$ cat src/rtl/rr_arbiter_seq.sv
// rr_arbiter_seq: registered round-robin arbiter with a rotating one-hot
// priority pointer, grant hold while the winner keeps requesting, and a
// hold limit that forces rotation when other channels are waiting.
//
// state   | meaning
// --------+---------------------------------------------------------------
// S_IDLE  | no grant outstanding; arbitrate on any request
// S_GRANT | one channel granted; hold, hand over, or release to idle
//
// All outputs are registers; nothing in req reaches an output without
// passing through a flop.

module rr_arbiter_seq #(
   parameter  int N        = 4,
   parameter  int MAX_HOLD = 8,
   localparam int IW       = (N > 1) ? $clog2(N) : 1
) (
   input  logic          clk,
   input  logic          rst,
   input  logic [N-1:0]  req,
   output logic [N-1:0]  gnt,
   output logic          gnt_valid,
   output logic [IW-1:0] gnt_idx,
   output logic [N-1:0]  prio
);

   // hold counter must be able to represent MAX_HOLD itself (saturation value)
   localparam int HW       = (MAX_HOLD > 0) ? $clog2(MAX_HOLD + 1) : 1;
   localparam int HOLD_LIM = (MAX_HOLD > 0) ? MAX_HOLD - 1 : 0;
   localparam int HOLD_SAT = (MAX_HOLD > 0) ? MAX_HOLD : 0;

   localparam logic [N-1:0]  ONE_N   = {{(N-1){1'b0}}, 1'b1};
   localparam logic [HW-1:0] ONE_H   = {{(HW-1){1'b0}}, 1'b1};
   localparam logic [HW-1:0] LIM_H   = HW'(HOLD_LIM);
   localparam logic [HW-1:0] SAT_H   = HW'(HOLD_SAT);
   localparam logic          LIM_ON  = (MAX_HOLD != 0);

   typedef enum logic {
      S_IDLE  = 1'b0,
      S_GRANT = 1'b1
   } state_t;

   state_t          state_q, state_d;
   logic [N-1:0]    gnt_q, gnt_d;
   logic [N-1:0]    prio_q, prio_d;
   logic [HW-1:0]   hold_q, hold_d;
   logic [IW-1:0]   idx_q;
   logic            valid_q;

   logic [N-1:0]    others;
   logic [N-1:0]    rot_ptr;
   logic [N-1:0]    handover;
   logic            limit_hit;
   logic            winner_drop;
   logic            rel;

   // Lowest set bit of v at or above the pointer bit, wrapping to the
   // lowest set bit overall. p is one-hot, so (p - 1) masks everything
   // strictly below the pointer.
   function automatic logic [N-1:0] pick(input logic [N-1:0] v,
                                         input logic [N-1:0] p);
      logic [N-1:0] upper;
      logic [N-1:0] src;
      upper = v & ~(p - ONE_N);
      src   = (upper != '0) ? upper : v;
      return src & (~src + ONE_N);
   endfunction

   function automatic logic [IW-1:0] to_idx(input logic [N-1:0] oh);
      logic [IW-1:0] idx;
      idx = '0;
      for (int i = 0; i < N; i++) begin
         if (oh[i]) idx = idx | IW'(i);
      end
      return idx;
   endfunction

   function automatic logic [N-1:0] rotl1(input logic [N-1:0] v);
      return {v[N-2:0], v[N-1]};
   endfunction

   assign others      = req & ~gnt_q;
   assign rot_ptr     = rotl1(gnt_q);
   assign handover    = pick(others, rot_ptr);
   assign winner_drop = ((req & gnt_q) == '0);
   // The counter saturates at MAX_HOLD, so ">=" keeps the limit armed for a
   // winner that has been alone for a long time and is then joined by others.
   assign limit_hit   = LIM_ON && (hold_q >= LIM_H);
   assign rel         = winner_drop || (limit_hit && (others != '0));

   // Next-state, next-grant, pointer and hold-counter selection
   always_comb begin
      state_d = state_q;
      gnt_d   = gnt_q;
      prio_d  = prio_q;
      hold_d  = hold_q;
      unique case (state_q)
         S_IDLE: begin
            gnt_d = '0;
            if (req != '0) begin
               gnt_d   = pick(req, prio_q);
               hold_d  = '0;
               state_d = S_GRANT;
            end
         end
         S_GRANT: begin
            if (rel) begin
               // the old winner is excluded via 'others', even if still requesting
               prio_d = rot_ptr;
               hold_d = '0;
               if (handover != '0) begin
                  gnt_d = handover;
               end else begin
                  gnt_d   = '0;
                  state_d = S_IDLE;
               end
            end else if (hold_q < SAT_H) begin
               hold_d = hold_q + ONE_H;
            end
         end
         default: begin
            gnt_d   = '0;
            state_d = S_IDLE;
         end
      endcase
   end

   // State and output registers; synchronous reset overrides everything
   always_ff @(posedge clk) begin
      if (rst) begin
         state_q <= S_IDLE;
         gnt_q   <= '0;
         prio_q  <= ONE_N;
         hold_q  <= '0;
         idx_q   <= '0;
         valid_q <= 1'b0;
      end else begin
         state_q <= state_d;
         gnt_q   <= gnt_d;
         prio_q  <= prio_d;
         hold_q  <= hold_d;
         idx_q   <= to_idx(gnt_d);
         valid_q <= (gnt_d != '0);
      end
   end

   assign gnt       = gnt_q;
   assign gnt_valid = valid_q;
   assign gnt_idx   = idx_q;
   assign prio      = prio_q;

endmodule

$ cat config.mk
export PLATFORM = ihp-sg13g2
export DESIGN_NAME = rr_arbiter_seq
export DESIGN_NICKNAME = d
export VERILOG_FILES = /design/src/rtl/rr_arbiter_seq.sv
export SDC_FILE = /design/constraint.sdc
export NUM_CORES = 1
export LEC_CHECK = 0
export ABC_AREA = 1
export BUFFER_PORTS_ARGS = -buffer_cell sg13g2_buf_1
export CAP_MARGIN = 15
export CORE_AREA = 18 18 81 84
export CTS_CLUSTER_SIZE = 7
export DETAILED_ROUTE_END_ITERATION = 16
export DIE_AREA = 0 0 99 102
export PLACE_DENSITY_LB_ADDON = 0.25
export SYNTH_ARGS = -nofsm -noshare
export SYNTH_HDL_FRONTEND = slang
export SYNTH_SLANG_ARGS = --single-unit
$ cat constraint.sdc
create_clock -name clk -period 2.19 [get_ports clk]
set_input_delay 0.1095 -clock clk [delete_from_list [all_inputs] [get_ports clk]]
set_output_delay 0.1095 -clock clk [all_outputs]
set_load 0.01 [all_outputs]
==> summary.txt, run 1 <==
Global route
  – Global-route usage over all layers: 0.05455
  – Grt total ovfl: 0
  – Vias in the first global route: 975
  – Initial antenna violation count: 0
  – First-pass GRT wire length: 6012 um
  – Largest net degree at the start of global routing: 9

Routing
  – Via density: 5.486
  – DRT antenna net count: 0
  – WL per Instance: 19.05 um
  – Wl on Metal2: 2111 um
  – DRC: 0
  – TritonRoute pass-1 iters: 4
  – Routed wl Metal3: 1322 um
  – Metal4 WL: 89 um
  – DR iter-0 viols: 111
  – Vias: 1,015
  – Drt total wl: 3524 um

Pwr
  – Internal: 511.5 uW
  – Switching share of power: 0.2682
  – Clock share of power: 0.156
  – Static Leakage: 121.3 nW
  – PwrDens: 333.6 mW/mm2
  – Combinational cell fraction of total power: 0.235
  – P_sw: 187.5 uW
  – VDD IR max: 2.907 mV
  – Sequential share of power: 0.608

Critical path
  – Critical Path RT: 2.26 ns
  – CP Launch Type: register
  – Crit end category: register
  – Largest fanout on the critical path: 8
  – WS Path Type: reg -> reg
  – Worst reg2reg setup slack: 0.86 ns
  – Crit path DAT: 1.40 ns

Synthesis
  – Compound-Gate Fraction of Synth Area: 0.1023
  – Largest family of logic cells by synthesized area: simple AND/OR/NAND/NOR gates
  – Area of the mapped netlist: 0.001827 mm2
  – Yosys Warn Count: 1
  – Netlist cell types: 18
  – Post-synth top area cell: dfrbpq_1
  – Post-synth top cells: nand2_1 (33), inv_1 (18), nor2_1 (17)
  – Sequential fraction of the synthesis area: 0.4022
  – Post-synthesis mux area share: 0
  – Yosys reg bits: 15
  – Most common flop cell mapped by yosys: dfrbpq_1
  – Synth Instances: 149
  – Synth area leaders: dfrbpq_1 (40%), nand2_1 (13%), nor2_1 (6.8%), nand3_1 (6.0%), inv_1 (5.4%)
  – Most common cell in the netlist: nand2_1
  – Syn_area_per_cell: 12.26 um2
  – Simple logic cell fraction of the synthesized area: 0.4141
  – Xor/xnor share of the synthesized area: 0.007944
  – Top cell type's share of synthesized area: 0.4022

Finish
  – Layout net count: 192
  – Antenna diodes: 0
  – Share of cells above drive strength 1: 0.1351
  – Syn-to-layout area delta: 14.70%
  – Filler cells: 265
  – Fin cells: 185

Clock tree
  – CTS Buffer Depth: 2
  – TritonCTS clock tree: done
  – Post-CTS Setup Repair Bufs: 0
  – Clock root buffer: buf_2
  – Clock-pin transition on the worst setup and hold timing paths: 0.05 ns
  – CTS Hold Bufs: 0
  – Clock sink total: 15
  – Post-CTS Resized: 0
  – Max H-tree Level: 2
  – Num CTS Buffers: 5
  – Clk Latency, worst-skew pair: 0.18 ns

Timing
  – Setup_tns: 0 ns
  – Period utilization: 0.6072
  – Max transition margin: 0.8933
  – Achievable Freq: 752.0 MHz
  – Unrepaired setup endpoints after global routing: no
  – Max-fanout violation count: 0
  – Min cycle time layout: 1.330 ns
  – Final hold vios: 0
  – Fin. max-slew vios: 0
  – Clock skew: 0.008402 ns
  – Worst Tran Pin Value: 0.2677 ns
  – Setup violations, final: 0

Hold path
  – Hold crit path type: in -> reg

Placed design
  – DP HPWL: 2899 um
  – Placed cell count: 179
  – Port Buffer Count: 16
  – Routability cong.: 0.4510

Outcome
  – Outcome: finished, final reports clean

Floorplanning
  – Die area: 0.01010 mm2
  – Chip Height: 102 um
  – Die width: 99 um
  – # rows: 17
  – Initial core utilization: 0.4557
  – Core box area: 0.004010 mm2
  – Tap cells: 0
  – I/O pins: 17

Flow run
  – Max-cap check violation count: 0
[cell usage in the layout, fill, tap and decap left out, types with 3 or more instances in the layout]
cell	synthesis	final
a21oi_1	9	9
tiehi	1	15
dfrbpq_1	15	15
buf_2	0	5
buf_1	0	16
nor2b_1	3	3
inv_1	18	19
nand2_2	7	7
nor3_1	4	4
nor2_2	9	9
nand2_1	33	33
nand3_1	12	12
nor2_1	17	17
nand2b_1	3	3
o21ai_1	10	10
inv_2	4	4
[state kept, by name, indices dropped and copies added (netlist names)]
register / count
state_q: 1
hold_q: 4
prio: 4
gnt: 4
gnt_idx: 2
[cell type report]
type	count	area, um2	area share
tie	15	108.9	0.05195
sequential	15	734.8	0.3506
multi-input combinational	111	958.0	0.4571
timing repair buffer	16	116.1	0.05541
inverter	22	127.0	0.06061
clock inverter	1	5.443	0.002597
clock buffer	5	45.36	0.02165
[cell families (layout without fill, tap and decap cells)]
group / Yosys count / after routing
AND/OR/NAND/NOR: 90 / 90
buffers and inverters: 22 / 44
AO/OA/AOI/OAI: 20 / 20
flip-flops: 15 / 15
other: 1 / 15
XOR/XNOR: 1 / 1
[power by group through the flow]
stage | logic, mW | registers, mW | clock network [mW]
final | 0.165 | 0.425 | 0.109
after global routing | 0.190 | 0.428 | 0.124
after CTS | 0.165 | 0.425 | 0.110
after detailed placement | 0.164 | 0.431 | 0
after global placement | 0.160 | 0.429 | 0
after floorplan | 0.113 | 0.432 | 0
[worst max-delay path: stages (launching register included)]
cell and delay (ns):
dfrbpq_1 0.30, nor2_2 0.09, nor2_1 0.07, nand2_1 0.07, nand2_1 0.04, o21ai_1 0.11
nor2_1 0.22, nand2_1 0.09, nor2b_1 0.09, nand2_1 0.05, nand2_2 0.05, nand2_1 0.04
[layer usage]
| metal | vias to the layer above | track usage | share of wire |
|---|---|---|---|
| Metal1 | 542 | - | - |
| Metal5 | - | 0 | 0 |
| Metal3 | 22 | 0.07098 | 0.38 |
| Metal4 | 0 | 0.0004701 | 0.025 |
| Metal2 | 451 | 0.1556 | 0.60 |
[final timing paths]
| check | end | cells past startpoint | start |
|---|---|---|---|
| hold / removal | state_q | 2 | rst |
| setup reg to reg | gnt_idx[1] | 11 | gnt[3] |
| setup / recovery | gnt_idx[1] | 11 | gnt[3] |
| hold reg to reg | hold_q[2] | 2 | hold_q[2] |
[through the flow]
| step | setup slack (ns) | power, mW | hold WS [ns] | utilization | cell area (um2) |
|---|---|---|---|---|---|
| after detailed placement | 0.8801 | 0.5950 | 0.2967 | 0.5100 | 2045 |
| final | 0.8602 | 0.6991 | 0.1405 | 0.5226 | 2096 |
| after CTS | 0.8638 | 0.7009 | 0.1436 | 0.5226 | 2096 |
| after global routing | 0.6848 | 0.7418 | 0.1544 | 0.5226 | 2096 |
| after floorplan | 1.096 | 0.5448 | 0.1654 | - | 1929 |
| after global placement | 0.9032 | 0.5896 | 0.2861 | 0.5100 | 2045 |
Note: power is estimated with default switching activity, not from simulation.
==> run 2, diff against run 1 <==
==> constraint.sdc (replaced) <==
create_clock -name clk -period 1.2 [get_ports clk]
set_input_delay 0.06 -clock clk [delete_from_list [all_inputs] [get_ports clk]]
set_output_delay 0.06 -clock clk [all_outputs]
set_load 0.01 [all_outputs]
==> run 2 against run 1 <==
Effect of this change: the run now ends with setup timing unresolved; global-route usage is 0.052 points lower; clock skew decreased by 0.0018 ns; largest power group unchanged; register-to-register slack got worse by 0.89 ns; non-clock buffer count increased by 26; setup slack worse by 0.89 ns; cell count is 14% higher; clock-buffer cell count stayed put; total power increased by 96%; clock power up 83%; sequential share of layout area shrank 4.2 points.
==> summary.txt, run 2 (synthesis gave the netlist of run 1 again) <==
Outcome
  – Outcome: finished with violations
  – Failing checks: setup timing

Timing
  – Max-fanout violation count: 0 (unchanged)
  – Achievable Freq: 812.7 MHz (+8.1%)
  – Setup ws final: -0.03051 ns (-0.8907 ns)
  – Setup violations, final: 7 (+7)
  – WHS: 0.09428 ns (-0.04625 ns)
  – Fin. max-slew vios: 0 (unchanged)
  – Max transition margin: 0.8859 (-0.007336)
  – Worst Tran Pin Value: 0.2861 ns (+0.01839 ns)
  – Min cycle time layout: 1.231 ns (-0.09927 ns)
  – Unrepaired setup endpoints after global routing: yes
  – Final hold vios: 0 (unchanged)
  – Period utilization: 1.025 (+0.4182)
  – Clock skew: 0.006601 ns (-0.001801 ns)

Global route
  – First-pass GRT wire length: 5954 um (-0.96%)
  – Grt Metal2 use: 0.1551 (-0.0004701)
  – Largest net degree at the start of global routing: 8 (-1)
  – Global-route usage over all layers: 0.05403 (-0.0005215)
  – Grt total ovfl: 0 (unchanged)
  – Global Route Metal3 Usage: 0.06986 (-0.001115)
  – Vias in the first global route: 1,021 (+4.7%)
  – Metal4 usage: 0 (-0.0004701)
  – Initial antenna violation count: 0 (unchanged)
  – GRT busiest layer: Metal2

Placed design
  – Area post-placement: 0.002117 mm2 (+3.5%)
  – Port Buffer Count: 16 (unchanged)
  – DP HPWL: 2852 um (-1.6%)
  – Placed cell count: 189 (+5.6%)
  – Routability cong.: 0.4518 (+0.18%)

Pwr
  – Internal: 992.3 uW (+94%)
  – Clock share of power: 0.146 (-0.010)
  – Static Leakage: 106.2 nW (-12%)
  – Combinational cell fraction of total power: 0.287 (+0.052)
  – Sequential share of power: 0.567 (-0.041)
  – P_sw: 374.8 uW (+100%)
  – PwrDens: 563.6 mW/mm2 (+69%)
  – VDD IR max: 9.070 mV (+210%)
  – Switching share of power: 0.2741 (+0.005869)

Routing
  – Drt total wl: 3971 um (+13%)
  – TritonRoute pass-1 iters: 4 (unchanged)
  – Wl on Metal2: 2313 um (+9.6%)
  – WL per Instance: 18.82 um (-1.2%)
  – DRC: 0 (unchanged)
  – Vias: 1,138 (+12%)
  – DRT antenna net count: 0 (unchanged)
  – Via density: 5.393 (-1.7%)
  – Metal4 WL: 253 um (+180%)
  – Routed wl Metal3: 1386 um (+4.8%)
  – DR iter-0 viols: 84 (-24%)

Critical path
  – WS Path Type: reg -> reg
  – Slowest library cell on the worst path: dfrbpq_2
  – Worst reg2reg startpoint: gnt[0]
  – Crit end category: register
  – Worst path bufs/invs: 3 (+3)
  – CP Cell Sequence: buf_8 -> nor2_2 -> nor2_2 -> nand2_2 -> nand2_2 -> o21ai_1 -> buf_2 -> o21ai_1 -> nand2_1 -> buf_1 -> a21oi_2 -> nor3_2
  – Worst reg2reg setup slack: -0.03 ns (-0.89 ns)
  – Largest fanout on the critical path: 4 (-4)
  – CP Launch Type: register
  – Crit path DAT: 1.30 ns (-0.10 ns)
  – Cell family with most CP delay: simple AND/OR/NAND/NOR gates
  – Crit path largest cell delay: 0.22 ns (-0.08 ns)
  – Critical Path RT: 1.27 ns (-0.99 ns)
  – R2R cell count: 12 (+1)
  – FF-to-FF End: hold_q[2]

Floorplanning
  – Chip Height: 102 um (unchanged)
  – Core box area: 0.004010 mm2 (unchanged)
  – I/O pins: 17 (unchanged)
  – # rows: 17 (unchanged)
  – Initial core utilization: 0.4557 (unchanged)
  – Die area: 0.01010 mm2 (unchanged)
  – Die width: 99 um (unchanged)
  – Tap cells: 0 (unchanged)

Finish
  – Final instance area: 0.002426 mm2 (+16%)
  – Antenna diodes: 0 (unchanged)
  – Commonest cells after routing, fill and taps aside: buf_1 (38), nand2_1 (25), inv_1 (17)
  – Share of cells above drive strength 1: 0.2796 (+0.1445)
  – Syn-to-layout area delta: 32.77%
  – Commonest non-fill, non-tap cell in the layout: buf_1
  – Layout net count: 218 (+14%)
  – Fin cells: 211 (+14%)
  – Filler cells: 248 (-6.4%)

Hold path
  – Worst hold path startpoint: rst
  – Hold crit path type: in -> reg
  – Worst hold path cell count: 2 (unchanged)
  – Hold endpoint: hold_q[0]

Clock tree
  – Clock sink total: 15 (unchanged)
  – Clock root buffer: buf_2
  – Max H-tree Level: 2 (unchanged)
  – TritonCTS clock tree: done
  – Clk Latency, worst-skew pair: 0.18 ns (about the same)
  – Num CTS Buffers: 5 (unchanged)
  – Clock-pin transition on the worst setup and hold timing paths: 0.05 ns (about the same)
  – CTS Buffer Depth: 2 (unchanged)

Flow run
  – Max-cap check violation count: 0 (unchanged)
## run 2: cell count changes in the layout (fill, tap and decap cells not counted), sizes merged
| cell | change |
|---|---|
| buf | +26 |
## run 2: worst max path at each step
stage                 start  cells past startpoint         end  slack (ns)
detailed placement   gnt[0]                     11  gnt_idx[1]       -0.04
floorplan            gnt[3]                     11  gnt_idx[1]        0.11
global route        prio[0]                     11  gnt_idx[1]       -0.15
global placement     gnt[0]                     11  gnt_idx[1]       -0.05
CTS                 prio[1]                     13  gnt_idx[1]     -0.0007
finish               gnt[0]                     12   hold_q[2]       -0.03
## run 2: power by group through the flow
stage	combinational [mW]	sequential, mW	clock (mW)
2_1_floorplan	0.206	0.789	0
6_report	0.393	0.775	0.200
4_1_cts	0.329	0.772	0.210
3_3_place_gp	0.315	0.776	0
5_1_grt	0.441	0.776	0.237
3_5_place_dp	0.320	0.778	0
## run 2: routing by layer
layer | up-vias | share of wire
Metal1 | 595 | -
Metal2 | 488 | 0.58
Metal3 | 53 | 0.35
Metal4 | 2 | 0.064
Metal5 | - | 0.0043
## run 2: area by class of cell
type                    instances  area, um2  area share
clock buffers                   5      45.36     0.01870
flip-flops and latches         15      749.3      0.3089
repair buffers                 42      341.1      0.1406
clock inverters                 1      5.443    0.002244
multi-input cells             111       1045      0.4308
tie cells                      15      108.9     0.04488
inverters                      22      130.6     0.05385
## run 2: worst reg2reg max path: cells and delay by family (launching register included)
| family | cells | stage delay (ns) |
|---|---|---|
| and+or+nand+nor | 6 | 0.35 |
| buffers and inverters | 3 | 0.29 |
| AOI/OAI and AO/OA | 3 | 0.27 |
| DFF | 1 | 0.22 |
## run 2: timing repair
| action | 4_1_cts | 5_1_grt |
|---|---|---|
| endpoints found under the setup margin | 3 | 14 |
| hold buffers | 0 | 0 |
| resized for setup | 6 | 27 |
| pin swaps | 2 | 17 |
| setup buffers | 3 | 13 |
## run 2: through the flow
step	worst slack, ns	util	total power [mW]	setup TNS [ns]
floorplan	0.1058	-	0.9943	0
global placement	-0.04636	0.5281	1.090	-0.07957
global route	-0.1524	0.6050	1.454	-1.172
CTS	-0.0006730	0.5493	1.312	-0.0006730
detailed placement	-0.03738	0.5281	1.098	-0.06689
finish	-0.03051	0.6050	1.367	-0.1324
==> run 3, diff against run 2 <==
--- a/config.mk
+++ b/config.mk
@@ -8,10 +8,9 @@
 export ABC_AREA = 1
 export BUFFER_PORTS_ARGS = -buffer_cell sg13g2_buf_1
 export CAP_MARGIN = 15
-export CORE_AREA = 18 18 81 84
+export CORE_UTILIZATION = 45
 export CTS_CLUSTER_SIZE = 7
 export DETAILED_ROUTE_END_ITERATION = 16
-export DIE_AREA = 0 0 99 102
 export PLACE_DENSITY_LB_ADDON = 0.25
 export SYNTH_ARGS = -nofsm -noshare
 export SYNTH_HDL_FRONTEND = slang
==> constraint.sdc (replaced) <==
create_clock -name clk -period 1.3 [get_ports clk]
set_input_delay 0.065 -clock clk [delete_from_list [all_inputs] [get_ports clk]]
set_output_delay 0.065 -clock clk [all_outputs]
set_load 0.01 [all_outputs]
==> run 3 against run 2 <==
Effect of this change: the flow now finishes without violations; total power shrank 10%; clock-buffer cell count stayed put; setup slack gained 0.11 ns; global-route usage rose by 0.29 points; flip-flop and latch count unchanged; sequential share of layout area grew 1.8 points; cell count fell by 4.7%; combinational power down 16%; utilization fell by 1.1 points; via count down 3.7%; sequential power shrank 7.7%; critical path depth fell by 1.
==> summary.txt, run 3 (synthesis gave the netlist of run 1 again) <==
Outcome
  – Outcome: finished, final reports clean

Routing
  – Vias: 1,096 (-3.7%)
  – Wl on Metal2: 2010 um (-13%)
  – TritonRoute pass-1 iters: 4 (unchanged)
  – Via density: 5.453 (+1.1%)
  – Routed wl Metal3: 1473 um (+6.3%)
  – WL per Instance: 18.13 um (-3.6%)
  – Drt total wl: 3645 um (-8.2%)
  – DRT antenna net count: 0 (unchanged)
  – DR iter-0 viols: 70 (-17%)
  – DRC: 0 (unchanged)
  – Metal4 WL: 161 um (-36%)

Timing
  – Final hold vios: 0 (unchanged)
  – Period utilization: 0.9423 (-0.08307)
  – Achievable Freq: 816.3 MHz (+0.45%)
  – Unrepaired setup endpoints after global routing: yes
  – Min cycle time layout: 1.225 ns (-0.005453 ns)
  – Setup violations, final: 0 (-7)
  – Max-fanout violation count: 0 (unchanged)
  – Worst Tran Pin Value: 0.2329 ns (-0.05318 ns)
  – Clock skew: 0.009321 ns (+0.002721 ns)
  – Fin. max-slew vios: 0 (unchanged)
  – Max transition margin: 0.9071 (+0.02121)

Finish
  – Commonest non-fill, non-tap cell in the layout: buf_1
  – Fin cells: 201 (-4.7%)
  – Filler cells: 234 (-5.6%)
  – Antenna diodes: 0 (unchanged)
  – Syn-to-layout area delta: 24.53%
  – Layout net count: 208 (-4.6%)
  – Commonest cells after routing, fill and taps aside: buf_1 (32), nand2_1 (27), inv_1 (18)
  – Share of cells above drive strength 1: 0.2139 (-0.06569)

Placed design
  – DP HPWL: 2763 um (-3.1%)
  – Port Buffer Count: 16 (unchanged)
  – Placed cell count: 181 (-4.2%)
  – Routability cong.: 0.4529 (+0.24%)

Critical path
  – Crit path DAT: 1.29 ns (about the same)
  – Crit path largest cell delay: 0.21 ns (about the same)
  – WS Path Type: reg -> reg
  – Crit path top cell by count: nand3_1
  – Crit end category: register
  – Largest fanout on the critical path: 4 (unchanged)
  – Cell family with most CP delay: simple AND/OR/NAND/NOR gates
  – CP Cell Sequence: buf_1 -> a21oi_1 -> nand2_1 -> nand2_2 -> nor2_2 -> nand3_1 -> nand3_1 -> nand2b_1 -> nand3_1 -> nand2_2 -> nand2_1
  – CP Launch Type: register
  – Worst path bufs/invs: 1 (-2)
  – Slowest library cell on the worst path: dfrbpq_2
  – Critical Path RT: 1.37 ns (+0.10 ns)

Floorplanning
  – # rows: 16 (-1)
  – Tap cells: 0 (unchanged)
  – Die area: 0.009746 mm2 (-3.5%)
  – Chip Height: 98.72 um (-3.2%)
  – I/O pins: 17 (unchanged)
  – Die width: 98.72 um (-0.28%)
  – Initial core utilization: 0.4768 (+0.02114)
  – Core box area: 0.003832 mm2 (-4.4%)

Clock tree
  – CTS Hold Bufs: 0 (unchanged)
  – Clock sink total: 15 (unchanged)
  – Clock root buffer: buf_2
  – Num CTS Buffers: 5 (unchanged)
  – CTS Buffer Depth: 2 (unchanged)
  – Max H-tree Level: 2 (unchanged)
  – TritonCTS clock tree: done
  – Clk Latency, worst-skew pair: 0.19 ns (about the same)
  – Clock-pin transition on the worst setup and hold timing paths: 0.06 ns (about the same)

Global route
  – Grt total ovfl: 0 (unchanged)
  – Global-route usage over all layers: 0.05694 (+0.002918)
  – First-pass GRT wire length: 5875 um (-1.3%)
  – Vias in the first global route: 1,022 (+0.098%)
  – Initial antenna violation count: 0 (unchanged)
  – Largest net degree at the start of global routing: 9 (+1)

Pwr
  – Static Leakage: 102.5 nW (-3.4%)
  – Final Power: 1.226 mW (-10%)
  – PwrDens: 538.9 mW/mm2 (-4.4%)
  – VDD IR max: 5.863 mV (-35%)

Hold path
  – Hold crit path type: in -> reg

Flow run
  – Max-cap check violation count: 0 (unchanged)
[run 3: cell count changes in the layout (fill, tap and decap cells not counted), moves of 3 or more]
cell / delta
buf_1: -6
dfrbpq_1: +3
dfrbpq_2: -3
nor2_1: +3
nor2_2: -3
[run 3: metal layers]
layer / track usage / share of wire
Metal5: 0 / 0
Metal4: 0.003593 / 0.044
Metal3: 0.08433 / 0.40
Metal2: 0.1484 / 0.55
[run 3: final timing paths]
check | slack [ns] | cells past startpoint | endpoint | startpoint
setup / recovery | 0.07 | 11 | gnt_idx[0] | prio[0]
hold reg to reg | 0.31 | 2 | hold_q[2] | hold_q[2]
hold / removal | 0.09 | 2 | gnt[0] | rst
setup reg to reg | 0.07 | 11 | gnt_idx[0] | prio[0]
[run 3: cell type report]
cell class	instances	area [um2]	share of cell area
Multi-Input combinational cell	111	1011	0.4442
Sequential cell	15	743.9	0.3270
Timing Repair Buffer	32	232.2	0.1021
Inverter	22	128.8	0.05662
Tie cell	15	108.9	0.04785
Clock buffer	5	45.36	0.01994
Clock inverter	1	5.443	0.002392
[run 3: timing repair]
| action | CTS | global route |
|---|---|---|
| cloned | 0 | 0 |
| setup endpoints to repair | 1 | 8 |
| gates resized for setup | 2 | 16 |
| pin swaps | 0 | 11 |
| setup buffers | 0 | 14 |
| endpoints found under the hold margin | 0 | 0 |
[run 3: per-stage QoR]
| stage | setup TNS (ns) | instance area [um2] | worst slack [ns] | utilization | hold slack (ns) |
|---|---|---|---|---|---|
| after floorplan | 0 | 1929 | 0.2058 | - | 0.1209 |
| after global placement | 0 | 2059 | 0.04444 | 0.5374 | 0.2799 |
| after detailed placement | -0.005725 | 2059 | -0.005725 | 0.5374 | 0.2863 |
| after CTS | 0 | 2114 | 0.03571 | 0.5516 | 0.07690 |
| after global routing | -0.1289 | 2275 | -0.04859 | 0.5938 | 0.08153 |
| final | 0 | 2275 | 0.07495 | 0.5938 | 0.08771 |
[run 3: report_power, final]
part,switching [mW],internal [mW]
registers,0.0259,0.689
clock network,0.104,0.0782
logic,0.206,0.123
